<file path="src/rtl/serial_word_tx.sv">
// serial_word_tx: valid/ready word framer that serializes WIDTH bits, one per clock, onto so.
// A new word may be accepted on the last-bit cycle so consecutive words stream without a gap.
module serial_word_tx #(
    parameter int   WIDTH     = 4,
    parameter bit   LSB_FIRST = 1'b1,
    parameter logic IDLE_BIT  = 1'b0
) (
    input  logic             clk,
    input  logic             clear,
    input  logic [WIDTH-1:0] data_in,
    input  logic             load_valid,
    output logic             load_ready,
    output logic             so,
    output logic             so_en,
    output logic             word_done,
    output logic             busy
);
    localparam int CW = (WIDTH > 1) ? $clog2(WIDTH) : 1;
    localparam logic [CW-1:0] LAST = CW'(WIDTH - 1);
    localparam logic [CW-1:0] PENULT = CW'(WIDTH - 2);

    typedef enum logic {IDLE, SHIFT} state_t;

    state_t           state_q;
    logic [CW-1:0]    cnt_q;
    logic [WIDTH-1:0] sh_q;
    logic             so_q, so_en_q, done_q;
    logic             last, accept;

    assign last       = (state_q == SHIFT) && (cnt_q == LAST);
    assign load_ready = ~clear & ((state_q == IDLE) | last);
    assign accept     = load_valid & load_ready;

    // sh_q holds only the bits not yet presented; so_q is the bit on the wire now
    always_ff @(posedge clk or posedge clear) begin
        if (clear) begin
            state_q <= IDLE;
            cnt_q   <= '0;
            sh_q    <= '0;
            so_q    <= IDLE_BIT;
            so_en_q <= 1'b0;
            done_q  <= 1'b0;
        end else if (accept) begin
            state_q <= SHIFT;
            cnt_q   <= '0;
            so_q    <= LSB_FIRST ? data_in[0] : data_in[WIDTH-1];
            sh_q    <= LSB_FIRST ? (data_in >> 1) : (data_in << 1);
            so_en_q <= 1'b1;
            done_q  <= 1'b0;
        end else if (last) begin
            state_q <= IDLE;
            cnt_q   <= '0;
            sh_q    <= '0;
            so_q    <= IDLE_BIT;
            so_en_q <= 1'b0;
            done_q  <= 1'b0;
        end else if (state_q == SHIFT) begin
            cnt_q   <= cnt_q + 1'b1;
            so_q    <= LSB_FIRST ? sh_q[0] : sh_q[WIDTH-1];
            sh_q    <= LSB_FIRST ? (sh_q >> 1) : (sh_q << 1);
            done_q  <= (cnt_q == PENULT);
        end
    end

    assign so        = so_q;
    assign so_en     = so_en_q;
    assign word_done = done_q;
    assign busy      = so_en_q;
endmodule

</file>
<file path="config.mk">
export PLATFORM = asap7
export DESIGN_NAME = serial_word_tx
export DESIGN_NICKNAME = d
export VERILOG_FILES = /design/src/rtl/serial_word_tx.sv
export SDC_FILE = /design/constraint.sdc
export NUM_CORES = 1
export LEC_CHECK = 0
export ABC_CLOCK_PERIOD_IN_PS = 150
export BUFFER_PORTS_ARGS = -buffer_cell BUFx2_ASAP7_75t_R
export CAP_MARGIN = 25
export CORE_AREA = 1 1 5.1 5.3
export CORNER = BC
export CTS_BUF_LIST = BUFx4_ASAP7_75t_R BUFx8_ASAP7_75t_R BUFx16f_ASAP7_75t_R
export DETAILED_ROUTE_END_ITERATION = 10
export DIE_AREA = 0 0 6.1 6.3
export PLACE_DENSITY = 0.74
export SLEW_MARGIN = 20
export SYNTH_ARGS = -nofsm -noshare
export SYNTH_HDL_FRONTEND = slang
export SYNTH_SLANG_ARGS = --single-unit
</file>
<file path="constraint.sdc">
# times in ps, capacitances in fF
create_clock -name clk -period 150 [get_ports clk]
set_input_delay 22.5 -clock clk [delete_from_list [all_inputs] [get_ports clk]]
set_output_delay 22.5 -clock clk [all_outputs]
set_load 3 [all_outputs]
</file>
# Yosys cells after proc, flatten, opt, wreduce, memory -nomap -nowiden
# Cells that the tools add are included.
[word_totals]
inputBits = 7
register_bits = 9
[classes]
bitwise_logic = 5
reduce_logical = 3
add_sub_neg = 1
muxes = 14
n_eq_ne = 2
[op_table]
columns = ["operator", "count"]
rows = [
  ["$mux W4", 3],
  ["$mux W1", 8],
  ["$mux W2", 3],
  ["$eq A2 B2 Y1 const B", 2],
  ["$reduce_bool A3 Y1", 1],
  ["$add A2 B1 Y2 const B", 1],
  ["$and A1 B1 Y1", 2],
  ["$not A1 Y1", 2],
  ["$reduce_bool A2 Y1", 1],
  ["$logic_and A1 B1 Y1", 1],
  ["$or A1 B1 Y1", 1],
]

# Logic depth before layout (Yosys ltp)
# Gate-level depths: netlist (run 1).
[logic_depth]
depth_word = 6
ltp_mapped = 4

# Worst setup path after synthesis (run 1)
# OpenSTA, ideal clock, no wires.
[synth_timing]
kind = "register to register"
from = "register cnt_q[1]"
to = "register sh_q[0]"
slack_ps = 22.7
path_buffers = 0
arrival_time_ps = 112.6
setup_ps = 14.7
stages_incl_launch_ff = 4
required_time_ps = 135.3
cell_sequence = "DFFASRHQNx1 > NOR2x2 > OA211x2 > AO211x2"
[synth_between]
elab_chain_len = 6
word_cells_on_any_way = 8
cone_classes = "1 x eq/ne; 2 x mux; 3 x bitwise; 2 x reduce/logical"
[synth_lines]
columns = ["element", "line", "text"]
rows = [
  ["from (decl)", "25", "logic [CW-1:0] cnt_q;"],
  ["from (signal assigned)", "58", "cnt_q <= cnt_q + 1'b1;"],
  ["$eq A2 B2 Y1 (*)", "30", "assign last = (state_q == SHIFT) && (cnt_q == LAST);"],
  ["$logic_and A1 B1 Y1 (*)", "30", ""],
  ["$or A1 B1 Y1", "31", "assign load_ready = ~clear & ((state_q == IDLE) | last);"],
  ["$and A1 B1 Y1", "31", ""],
  ["$and A1 B1 Y1", "32", "assign accept = load_valid & load_ready;"],
  ["$reduce_bool A3 Y1 (no line) / $mux W4 (equally long branches)", "n/a", ""],
  ["to (signal assigned)", "47", "sh_q <= LSB_FIRST ? (data_in >> 1) : (data_in << 1);"],
  ["to (signal assigned)", "60", "sh_q <= LSB_FIRST ? (sh_q >> 1) : (sh_q << 1);"],
  ["to (decl)", "26", "logic [WIDTH-1:0] sh_q;"],
]
# Mark *: on every way between the ends. The rest lies on a longest branch, timed or not.
# A chain may end at the register's enable or synchronous reset.

# Worst setup path in the final report (run 1)
[layout_timing]
from = "register cnt_q[1]"
to = "output load_ready"
[layout_between]
elab_chain_len = 4
[layout_lines]
columns = ["element", "line", "text"]
rows = [
  ["$eq A2 B2 Y1", "30", ""],
  ["$logic_and A1 B1 Y1", "30", ""],
  ["$or A1 B1 Y1", "31", ""],
  ["$and A1 B1 Y1", "31", ""],
  ["to (decl)", "12", "output logic load_ready,"],
]
# No other way between the ends.

==> impl_results.md, run 1 <==
* Top-count cell post-synth: OA211x2
* Slew Viols, Final at 0
* Maxcap violations at 0
* Post-synth top cells: 10 x OA211x2, 8 x DFFASRHQNx1, 8 x INVx1
* Final GP Congestion at roughly 0.49
* Status: finished with violations
* Clk sinks at 8
* Area growth syn-to-layout at 34.23%
* Die area at a little under 40 um2
* Post-route ant nets at 0
* Fin worst setup slack at -5.933 ps
* CTS buffer count at 3
* Crit start category: register
* WP data arrival at approximately 130 ps
* Worst path top cell family by delay: flip-flops
* Crit path kind: register to output port
* First-pass GRT wire length at 197 um
* Setup slack, reg-to-reg at between 10 and 15 ps
* Ys async rst share at 100.0%
* CORE AREA at between 15 and 20 um2
* Top_reg_cell synth: DFFASRHQNx1
* Yosys cell types at 18
* Latest clock arrival within the worst-skew pair at 35 ps
* Switching share of power at ~35%
* Leak pwr at between 4 and 5 nW
* # IOs at 12
* Yosys warning count at 1
* Busiest layer in global routing: M2
* Clock Tree Root: BUFx4
* Cell count along the critical path at 4
* Worst hold slack at 2.997 ps
* Final WL at 116 um
* Clock skew at about 1.1 ps
* Pint at ~0.32 mW
* Largest net degree at the start of global routing at 10
* GR Util M3 at 6.916%
* Post-synthesis cell area at about 7.1 um2
* RR Endpoint: sh_q[1]$_DFFE_PP0P_
* Longest Clk Path Bufs at 2
* Setup-failing EPs final at 1
* DRT Pass-1 Iters at 2
* GR Util M2 at under 10%
* Max-slew headroom at between 80% and 90%
* Sequential fraction of the synthesis area at between 40% and 50%
* GR Overflow Total at 0
* Avg WL per Cell at around 1.1 um
* Diode count at 0
* H-tree lvl count at 1
* Die width at 6.100 um
* R2R cell count at 3
* Syn avg cell area at roughly 0.15 um2
* CTS tree: built
* Clk slew on worst S/H paths at ~9.8 ps
* Hold path start: data_in[1]
* Combinational share of power at about 55%
* Power per cell area at roughly 52000 nW/um2
* Fmax at about 6.4 GHz
* Initial Utilization at roughly 43%
* VDD IR-drop max at between 10 and 15 mV
* Number of synthesized register bits at 8
* GR Util All Layers at about 4.3%
* Slowest cell on the critical path: DFFASRHQNx1
* Yosys top cell by area: DFFASRHQNx1
* CP cell instances: NOR2x2 > NOR2x1 > NOR2x1 > BUFx3
* Vias in the first global route at roughly 500
* Post-synth top area share at around 43%
* Ratio of cells with drive above 1 in the final layout at roughly 58%
* Worst-margin pin slew at 38.39 ps
* Pre-CTS WS at about 17 ps
* Required time worst endpoint at about 130 ps
* Violated checks: negative setup slack
* Post-DP HPWL at around 88 um
* Final Cycle Share at 104.0%
* Share of the core filled with cells at approximately 58%
* Worst path most repeated cell: NOR2x1
* Finished Layout Cells at 101
* Cell Rows at 15
* CP Capture Type: output port
* Remaining DRCs at 0
* RSZ-0062 raised after global routing: true
* Largest stage delay, worst path at 50 ps
* Global-route M4 utilization at approximately 2.2%
* Iter 0 DRT Violations at 11
* Chip height at between 6 and 7 um
* Hold Path Sink: sh_q[0]$_DFFE_PP0P_
* Clock power frac at about 15%
* R2r startpoint: busy$_DFFE_PP0P_
* Sw Pwr at between 0.15 and 0.2 mW
* HP Class: input pin to register
* Setup_tns at -5.933 ps
* Synth top area cells: DFFASRHQNx1 43%, OA211x2 16%, AO211x2 9.9%, INVx1 4.9%, BUFx6f 4.1%
* Drt via density at roughly 5
* Worst Path Buf+Inv at 1
* Sequential share of power at between 20% and 30%
* Vias at 502
* Hold path depth at 2
* Final Hold Viols at 0
* CP max FO at 2
* Syn Inst Count at 47
* Nets@finish at 80
* # port buffers at 11
* Min cycle time layout at between 150 and 200 ps
* Placed insts at 93
-- metal layers --
layer	routed length [um]	share of wire [%]
M6	0	0
M4	11	9.5
M7	0	0
M3	50	43
M2	47	41
M5	6	5.2
-- sequential cells by signal, summed over array words and instances (netlist names) --
signal / flops
so: 1
sh_q: 3
busy: 1
word_done: 1
cnt_q: 2
-- repair_timing --
item                                    CTS  global route
hold buffers                              1             0
hold endpoints to repair                  8             0
pin swaps                                 1             0
setup buffers                             2             2
endpoints found under the setup margin    3             3
resized for setup                         1             0
-- how the worst max path moves through the flow --
stage	start	to	slack (ps)
after floorplan	cnt_q[1]$_DFFE_PP0P_	sh_q[0]$_DFFE_PP0P_	23
after global placement	busy$_DFFE_PP0P_	so$_DFFE_PP0P_	19
after detailed placement	busy$_DFFE_PP0P_	sh_q[0]$_DFFE_PP0P_	17
after CTS	cnt_q[1]$_DFFE_PP0P_	load_ready	-6
after global routing	cnt_q[1]$_DFFE_PP0P_	load_ready	-11
final	cnt_q[1]$_DFFE_PP0P_	load_ready	-6
-- through the flow --
stage,power (mW),cell area [um2]
final,0.4947,9.492
after global placement,0.3878,8.748
after global routing,0.5124,9.492
after detailed placement,0.3902,8.748
after CTS,0.4804,9.317
after floorplan,0.3624,7.377
-- worst register-to-register path, stage by stage (launching register included) --
cell and delay, ps:
DFFASRHQNx1 53, BUFx3 22, OA211x2 28, AO211x2 22
-- power groups by stage --
| stage | Combinational, mW | Sequential (mW) | Clock (mW) |
|---|---|---|---|
| 2_1_floorplan | 0.220 | 0.143 | 0 |
| 3_3_place_gp | 0.233 | 0.155 | 0 |
| 3_5_place_dp | 0.235 | 0.155 | 0 |
| 4_1_cts | 0.257 | 0.148 | 0.0754 |
| 5_1_grt | 0.284 | 0.149 | 0.0790 |
| 6_report | 0.272 | 0.148 | 0.0751 |
-- cells by family (layout without fill, tap and decap cells) --
family / after synthesis / in the layout / synth area share, %
AO/OA/AOI/OAI: 18 / 18 / 32.99
flip-flops: 8 / 8 / 42.89
AND/OR/NAND/NOR: 5 / 5 / 7.010
XOR/XNOR: 1 / 1 / 2.268
buffers and inverters: 14 / 31 / 14.23
other: 1 / 8 / 0.6186
-- cells in the final DEF, fill, tap and decap left out, types with 2 or more instances in the layout --
cell         netlist  layout
BUFx2              1      11
DFFASRHQNx1        8       8
INVx1              8       8
AO211x2            3       3
AO21x1             3       3
OA211x2           10      10
TIEHIx1            1       8
BUFx4              0       3
BUFx3              0       7
NOR2x1             2       2
-- layout make-up --
cell class | instances | area, um2
clock buffer | 3 | 0.3062
fill | 87 | 6.911
inverter | 10 | 0.5249
multi-input combinational | 24 | 2.989
sequential | 8 | 3.033
tap | 30 | 0.8748
tie | 8 | 0.3499
timing repair buffer | 18 | 1.414
(Power assumes the default switching activity.)
==> run 2, diff against run 1 <==
--- a/config.mk
+++ b/config.mk
@@ -13,7 +13,7 @@
 export CTS_BUF_LIST = BUFx4_ASAP7_75t_R BUFx8_ASAP7_75t_R BUFx16f_ASAP7_75t_R
 export DETAILED_ROUTE_END_ITERATION = 10
 export DIE_AREA = 0 0 6.1 6.3
-export PLACE_DENSITY = 0.74
+export PLACE_DENSITY = 0.75
 export SLEW_MARGIN = 20
 export SYNTH_ARGS = -nofsm -noshare
 export SYNTH_HDL_FRONTEND = slang
==> impl_results.md, run 2 (synthesis results as in run 1) <==
* DRT Pass-1 Iters at 2 (unchanged)
* Vias at 496 (was 502)
* Pint at 0.3128 mW (was 0.3193 mW)
* Max-slew headroom at 89.90% (was 88.00%)
* Final WL at 119 um (was 116 um)
* Final GP Congestion at 0.4806 (was 0.4861)
* Share of the core filled with cells at 56.98% (was 57.87%)
* Drt via density at 5.010 (was 4.970)
* RSZ-0062 raised after global routing: true (unchanged)
* CP max FO at 2 (unchanged)
* Clk sinks at 8 (unchanged)
* Setup-failing EPs final at 1 (unchanged)
* Finished Layout Cells at 99 (was 101)
* Placed insts at 93 (unchanged)
* Most frequent cells in the layout: 10 x OA211x2, 9 x BUFx2, 8 x INVx1, 8 x DFFASRHQNx1, 8 x TIEHIx1 (was 11 x BUFx2, 10 x OA211x2, 8 x INVx1, 8 x DFFASRHQNx1, 8 x TIEHIx1)
* Worst hold slack at 2.992 ps (was 2.997 ps)
* Remaining DRCs at 0 (unchanged)
* Ratio of cells with drive above 1 in the final layout at 56.52% (was 57.75%)
* Vias in the first global route at 496 (unchanged)
* Diode count at 0 (unchanged)
* Largest regs: sh_q: 3 flops, cnt_q: 2 flops (unchanged)
* Cell Rows at 15 (unchanged)
* WP data arrival at 132 ps (was 133 ps)
* First-pass GRT wire length at 202 um (was 197 um)
* Commonest non-fill, non-tap cell in the layout: OA211x2 (was BUFx2)
* Clock power frac at 15.4% (was 15.2%)
* Slew Viols, Final at 0 (unchanged)
* # IOs at 12 (unchanged)
* Sw Pwr at 0.1731 mW (was 0.1754 mW)
* Initial Utilization at 43.11% (unchanged)
* GR Overflow Total at 0 (unchanged)
* HP Class: input pin to register (unchanged)
* Area of the multi-input gates at 2.989 um2 (unchanged)
* Violated checks: negative setup slack (unchanged)
* # port buffers at 11 (unchanged)
* Crit start category: register (unchanged)
* Clock Tree Root: BUFx4 (unchanged)
* Longest Clk Path Bufs at 2 (unchanged)
* Area growth syn-to-layout at 32.17% (was 34.23%)
* Biggest register: sh_q (unchanged)
* Crit path kind: register to output port (unchanged)
* Largest register FFs at 3 (unchanged)
* Fin worst setup slack at -4.091 ps (was -5.933 ps)
* Final Hold Viols at 0 (unchanged)
* Status: finished with violations (unchanged)
* Post-DP HPWL at 88.30 um (was 87.70 um)
* H-tree lvl count at 1 (unchanged)
* Tot Pwr at 0.4859 mW (was 0.4947 mW)
* Sequential share of power at 29.3% (was 29.9%)
* Die area at 38.43 um2 (unchanged)
* CP Capture Type: output port (unchanged)
* CTS tree: built (unchanged)
* Setup_tns at -4.091 ps (was -5.933 ps)
* Worst-margin pin slew at 32.32 ps (was 38.39 ps)
* Latest clock arrival within the worst-skew pair at 34 ps (was 35 ps)
* CORE AREA at 16.40 um2 (unchanged)
* Largest net degree at the start of global routing at 10 (unchanged)
* # fillers at 83 (was 87)
* GR Util All Layers at 4.318% (was 4.319%)
* FF/Latch Area at 3.033 um2 (unchanged)
* Switching share of power at 35.63% (was 35.45%)
* Die width at 6.100 um (unchanged)
* Pre-CTS WS at 17.02 ps (was 17.33 ps)
* Combinational share of power at 55.2% (was 54.9%)
* Cell area after layout at 9.346 um2 (was 9.492 um2)
* CTS buffer count at 3 (unchanged)
* Chip height at 6.300 um (unchanged)
* Iter 0 DRT Violations at 4 (was 11)
* Power per cell area at 51990 nW/um2 (was 52120 nW/um2)
* Min cycle time layout at 154.1 ps (was 155.9 ps)
* Maxcap violations at 0 (unchanged)
* Final Cycle Share at 102.7% (was 104.0%)
* Nets@finish at 78 (was 80)
* Leak pwr at 4.310 nW (was 4.416 nW)
* Clock skew at 0.8166 ps (was 1.115 ps)
* VDD IR-drop max at 10.18 mV (was 11.32 mV)
* Fmax at 6.490 GHz (was 6.413 GHz)
* Post-route ant nets at 0 (unchanged)
* Clk slew on worst S/H paths at 10 ps (about the same)
* Avg WL per Cell at 1.202 um (was 1.149 um)
* Required time worst endpoint at 128 ps (about the same)
* Area after DPL at 8.748 um2 (unchanged)
==> run 2: cell types whose count changed in the layout (fill, tap and decap cells not counted), sizes merged <==
cell / delta
BUF: -2
==> run 2: path summary, 6_finish.rpt <==
| path | slack, ps | depth (start not counted) | endpoint | startpoint |
|---|---|---|---|---|
| setup reg to reg | 8 | 4 | so$_DFFE_PP0P_ | busy$_DFFE_PP0P_ |
| hold / removal | 3 | 2 | sh_q[2]$_DFFE_PP0P_ | data_in[3] |
| hold reg to reg | 59 | 3 | word_done$_DFFE_PP0P_ | word_done$_DFFE_PP0P_ |
| min in group asynchronous | 13 | 3 | sh_q[0]$_DFFE_PP0P_ | clear |
| max in group asynchronous | 122 | 3 | sh_q[1]$_DFFE_PP0P_ | clear |
| setup / recovery | -4 | 4 | load_ready | cnt_q[1]$_DFFE_PP0P_ |
==> run 2: timing repair <==
item | 4_1_cts | 5_1_grt
hold buffers | 1 | 0
resized for setup | 1 | 2
pin swaps | 1 | 1
setup buffers | 2 | 0
endpoints found under the hold margin | 8 | 0
endpoints found under the setup margin | 3 | 3
==> run 2: worst max-delay path: stages (launching register included) <==
cell and delay [ps]:
DFFASRHQNx1 47, NOR2x2 13, NOR2x1 12, NOR2x1 9
BUFx3 16
==> run 2: power by group through the flow <==
| stage | Sequential (mW) | Clock (mW) | Combinational, mW |
|---|---|---|---|
| finish | 0.143 | 0.0750 | 0.268 |
| global route | 0.144 | 0.0781 | 0.280 |
| CTS | 0.143 | 0.0753 | 0.265 |
| detailed placement | 0.155 | 0 | 0.234 |
| global placement | 0.154 | 0 | 0.234 |
| floorplan | 0.143 | 0 | 0.220 |
==> run 2: per-layer routing <==
metal	part of all wire [%]	track usage [%]	wire [um]
M6	0	0	0
M2	41	9.119	49
M3	43	7.079	51
M4	10	2.408	12
M7	0	0	0
M5	5.0	3.047	6
==> run 2: final cells by class <==
class | instances | area share (%)
multi-input cells | 24 | 31.98
repair buffers | 16 | 13.57
clock buffers | 3 | 3.276
inverters | 10 | 5.616
tie cells | 8 | 3.744
flip-flops and latches | 8 | 32.45
well taps | 30 | 9.360
==> run 3, diff against run 2 <==
--- a/config.mk
+++ b/config.mk
@@ -8,13 +8,13 @@
 export ABC_CLOCK_PERIOD_IN_PS = 150
 export BUFFER_PORTS_ARGS = -buffer_cell BUFx2_ASAP7_75t_R
 export CAP_MARGIN = 25
-export CORE_AREA = 1 1 5.1 5.3
+export CORE_MARGIN = 1
+export CORE_UTILIZATION = 25
 export CORNER = BC
 export CTS_BUF_LIST = BUFx4_ASAP7_75t_R BUFx8_ASAP7_75t_R BUFx16f_ASAP7_75t_R
 export DETAILED_ROUTE_END_ITERATION = 10
-export DIE_AREA = 0 0 6.1 6.3
-export PLACE_DENSITY = 0.75
-export SLEW_MARGIN = 20
+export PLACE_DENSITY = 0.53
+export RECOVER_POWER = 100
 export SYNTH_ARGS = -nofsm -noshare
 export SYNTH_HDL_FRONTEND = slang
 export SYNTH_SLANG_ARGS = --single-unit
==> impl_results.md, run 3 (synthesis results as in run 1) <==
* Status: finished with violations (unchanged)
* Violated checks: negative setup slack (unchanged)
* Largest regs: sh_q: 3 flops, cnt_q: 2 flops (unchanged)
* Vias at 464 (was 496)
* Ratio of cells with drive above 1 in the final layout at 56.94% (was 56.52%)
* Hold path start: data_in[3] (unchanged)
* Cell area after layout at 9.769 um2 (was 9.346 um2)
* Largest net degree at the start of global routing at 10 (unchanged)
* DRT Pass-1 Iters at 2 (unchanged)
* Worst path top cell family by delay: flip-flops (unchanged)
* Fin worst setup slack at -4.357 ps (was -4.091 ps)
* R2R cell count at 4 (unchanged)
* Slowest cell on the critical path: DFFASRHQNx1 (unchanged)
* Worst hold slack at 3.591 ps (was 2.992 ps)
* Fmax at 6.479 GHz (was 6.490 GHz)
* First-pass GRT wire length at 212 um (was 202 um)
* DRT M2 WL at 52 um (was 49 um)
* CTS buffer count at 3 (unchanged)
* # IOs at 12 (unchanged)
* Nets@finish at 81 (was 78)
* Worst Path Buf+Inv at 1 (unchanged)
* Highest routed layer: M5 (unchanged)
* CP Capture Type: output port (unchanged)
* CTS tree: built (unchanged)
* Setup crit start: busy$_DFFE_PP0P_ (was cnt_q[1]$_DFFE_PP0P_)
* Diode count at 0 (unchanged)
* Area after DPL at 8.981 um2 (was 8.748 um2)
* Avg WL per Cell at 1.118 um (was 1.202 um)
* Die width at 7.318 um (was 6.100 um)
* HP Class: input pin to register (unchanged)
* Chip height at 7.318 um (was 6.300 um)
* R2r startpoint: busy$_DFFE_PP0P_ (unchanged)
* Post-route ant nets at 0 (unchanged)
* Iter 0 DRT Violations at 18 (was 4)
* Maxcap violations at 0 (unchanged)
* Final Cycle Share at 102.9% (was 102.7%)
* GR Overflow Total at 0 (unchanged)
* Most frequent cells in the layout: 12 x BUFx2, 10 x OA211x2, 9 x INVx1 (was 10 x OA211x2, 9 x BUFx2, 8 x INVx1, 8 x DFFASRHQNx1, 8 x TIEHIx1)
* Longest Clk Path Bufs at 2 (unchanged)
* Power per cell area at 51580 nW/um2 (was 51990 nW/um2)
* Clock skew at 0.8176 ps (was 0.8166 ps)
* Max-slew headroom at 83.36% (was 89.90%)
* Clk slew on worst S/H paths at 9 ps (was 10 ps)
* Hold path depth at 2 (unchanged)
* CORE AREA at 27.15 um2 (was 16.40 um2)
* VDD IR-drop max at 15.82 mV (was 10.18 mV)
* Slew Viols, Final at 0 (unchanged)
* Min cycle time layout at 154.4 ps (was 154.1 ps)
* Drt via density at 4.218 (was 5.010)
* Biggest register: sh_q (unchanged)
* Cell count along the critical path at 3 (was 4)
* Worst path most repeated cell: NOR2x1 (unchanged)
* Crit path kind: register to output port (unchanged)
* Initial Utilization at 26.05% (was 43.11%)
* Worst-margin pin slew at 53.26 ps (was 32.32 ps)
* Die area at 53.55 um2 (was 38.43 um2)
* Crit start category: register (unchanged)
* CP max FO at 4 (was 2)
* Clk sinks at 8 (unchanged)
* Final Hold Viols at 0 (unchanged)
* CP cell instances: NOR2x1 > NOR2x1 > BUFx3 (was NOR2x2 > NOR2x1 > NOR2x1 > BUFx3)
* Final GP Congestion at 0.4676 (was 0.4806)
* Commonest non-fill, non-tap cell in the layout: BUFx2 (was OA211x2)
* Required time worst endpoint at 128 ps (about the same)
* WP data arrival at 132 ps (about the same)
* # port buffers at 11 (unchanged)
* H-tree lvl count at 1 (unchanged)
* Post-DP HPWL at 97.10 um (was 88.30 um)
* Latest clock arrival within the worst-skew pair at 34 ps (about the same)
* Remaining DRCs at 0 (unchanged)
* M3 Wirelength at 50 um (was 51 um)
* Largest register FFs at 3 (unchanged)
* Clock Tree Root: BUFx4 (unchanged)
* Setup-failing EPs final at 1 (unchanged)
* Leak pwr at 4.394 nW (was 4.310 nW)
* M4 WL at 16 um (was 12 um)
* Cell Rows at 19 (was 15)
* Largest stage delay, worst path at 54 ps (was 47 ps)
* Final WL at 123 um (was 119 um)
* Setup slack, reg-to-reg at 2 ps (was 8 ps)
* # fillers at 142 (was 83)
* Area growth syn-to-layout at 38.15% (was 32.17%)
* GR Util All Layers at 3.391% (was 4.318%)
* Vias in the first global route at 475 (was 496)
* RSZ-0062 raised after global routing: true (unchanged)
## run 3: cell types whose count changed in the layout (fill, tap and decap cells not counted)
cell,delta
BUFx4f,+1
BUFx2,+3
BUFx3,-1
INVx5,-1
INVx1,+1
## run 3: path summary, 6_finish.rpt
path	end
worst min-delay path	sh_q[2]$_DFFE_PP0P_
worst max-delay path	load_ready
worst max register to register	sh_q[0]$_DFFE_PP0P_
max in group asynchronous	sh_q[0]$_DFFE_PP0P_
min in group asynchronous	cnt_q[1]$_DFFE_PP0P_
worst min register to register	word_done$_DFFE_PP0P_
## run 3: stage by stage
step,setup TNS [ps],util (%),cells,total power [mW],worst slack (ps)
5_1_grt,-7.824,35.98,110,0.5226,-7.824
3_5_place_dp,0,33.08,101,0.3925,16.24
2_1_floorplan,0,-,54,0.3624,22.66
3_3_place_gp,0,33.08,101,0.3920,17.23
4_1_cts,-4.823,35.18,107,0.4838,-4.823
6_report,-4.357,35.98,110,0.5039,-4.357
## run 3: layout make-up
| class | instances | area (um2) | share of cell area [%] |
|---|---|---|---|
| tap | 38 | 1.108 | 11.34 |
| timing repair buffer | 19 | 1.516 | 15.52 |
| multi-input combinational | 24 | 2.989 | 30.60 |
| inverter | 10 | 0.4666 | 4.776 |
| sequential | 8 | 3.033 | 31.04 |
| tie | 8 | 0.3499 | 3.582 |
| clock buffer | 3 | 0.3062 | 3.134 |
## run 3: repair_timing
item | 4_1_cts | 5_1_grt
setup buffers | 2 | 3
hold buffers | 1 | 0
endpoints found under the hold margin | 8 | 0
pin swaps | 1 | 1
resized for setup | 1 | 1
endpoints found under the setup margin | 3 | 3
## run 3: where the power goes
group          internal (mW)  switching (mW)
Clock                 0.0475          0.0252
Sequential             0.122          0.0259
Combinational          0.158           0.125
## run 3: per-layer routing
metal / vias up / GRT usage, %
M7: - / 0
M6: 0 / 0
M5: 0 / 0.9136
M4: 4 / 2.843
M3: 23 / 5.795
M2: 237 / 7.326
M1: 200 / -
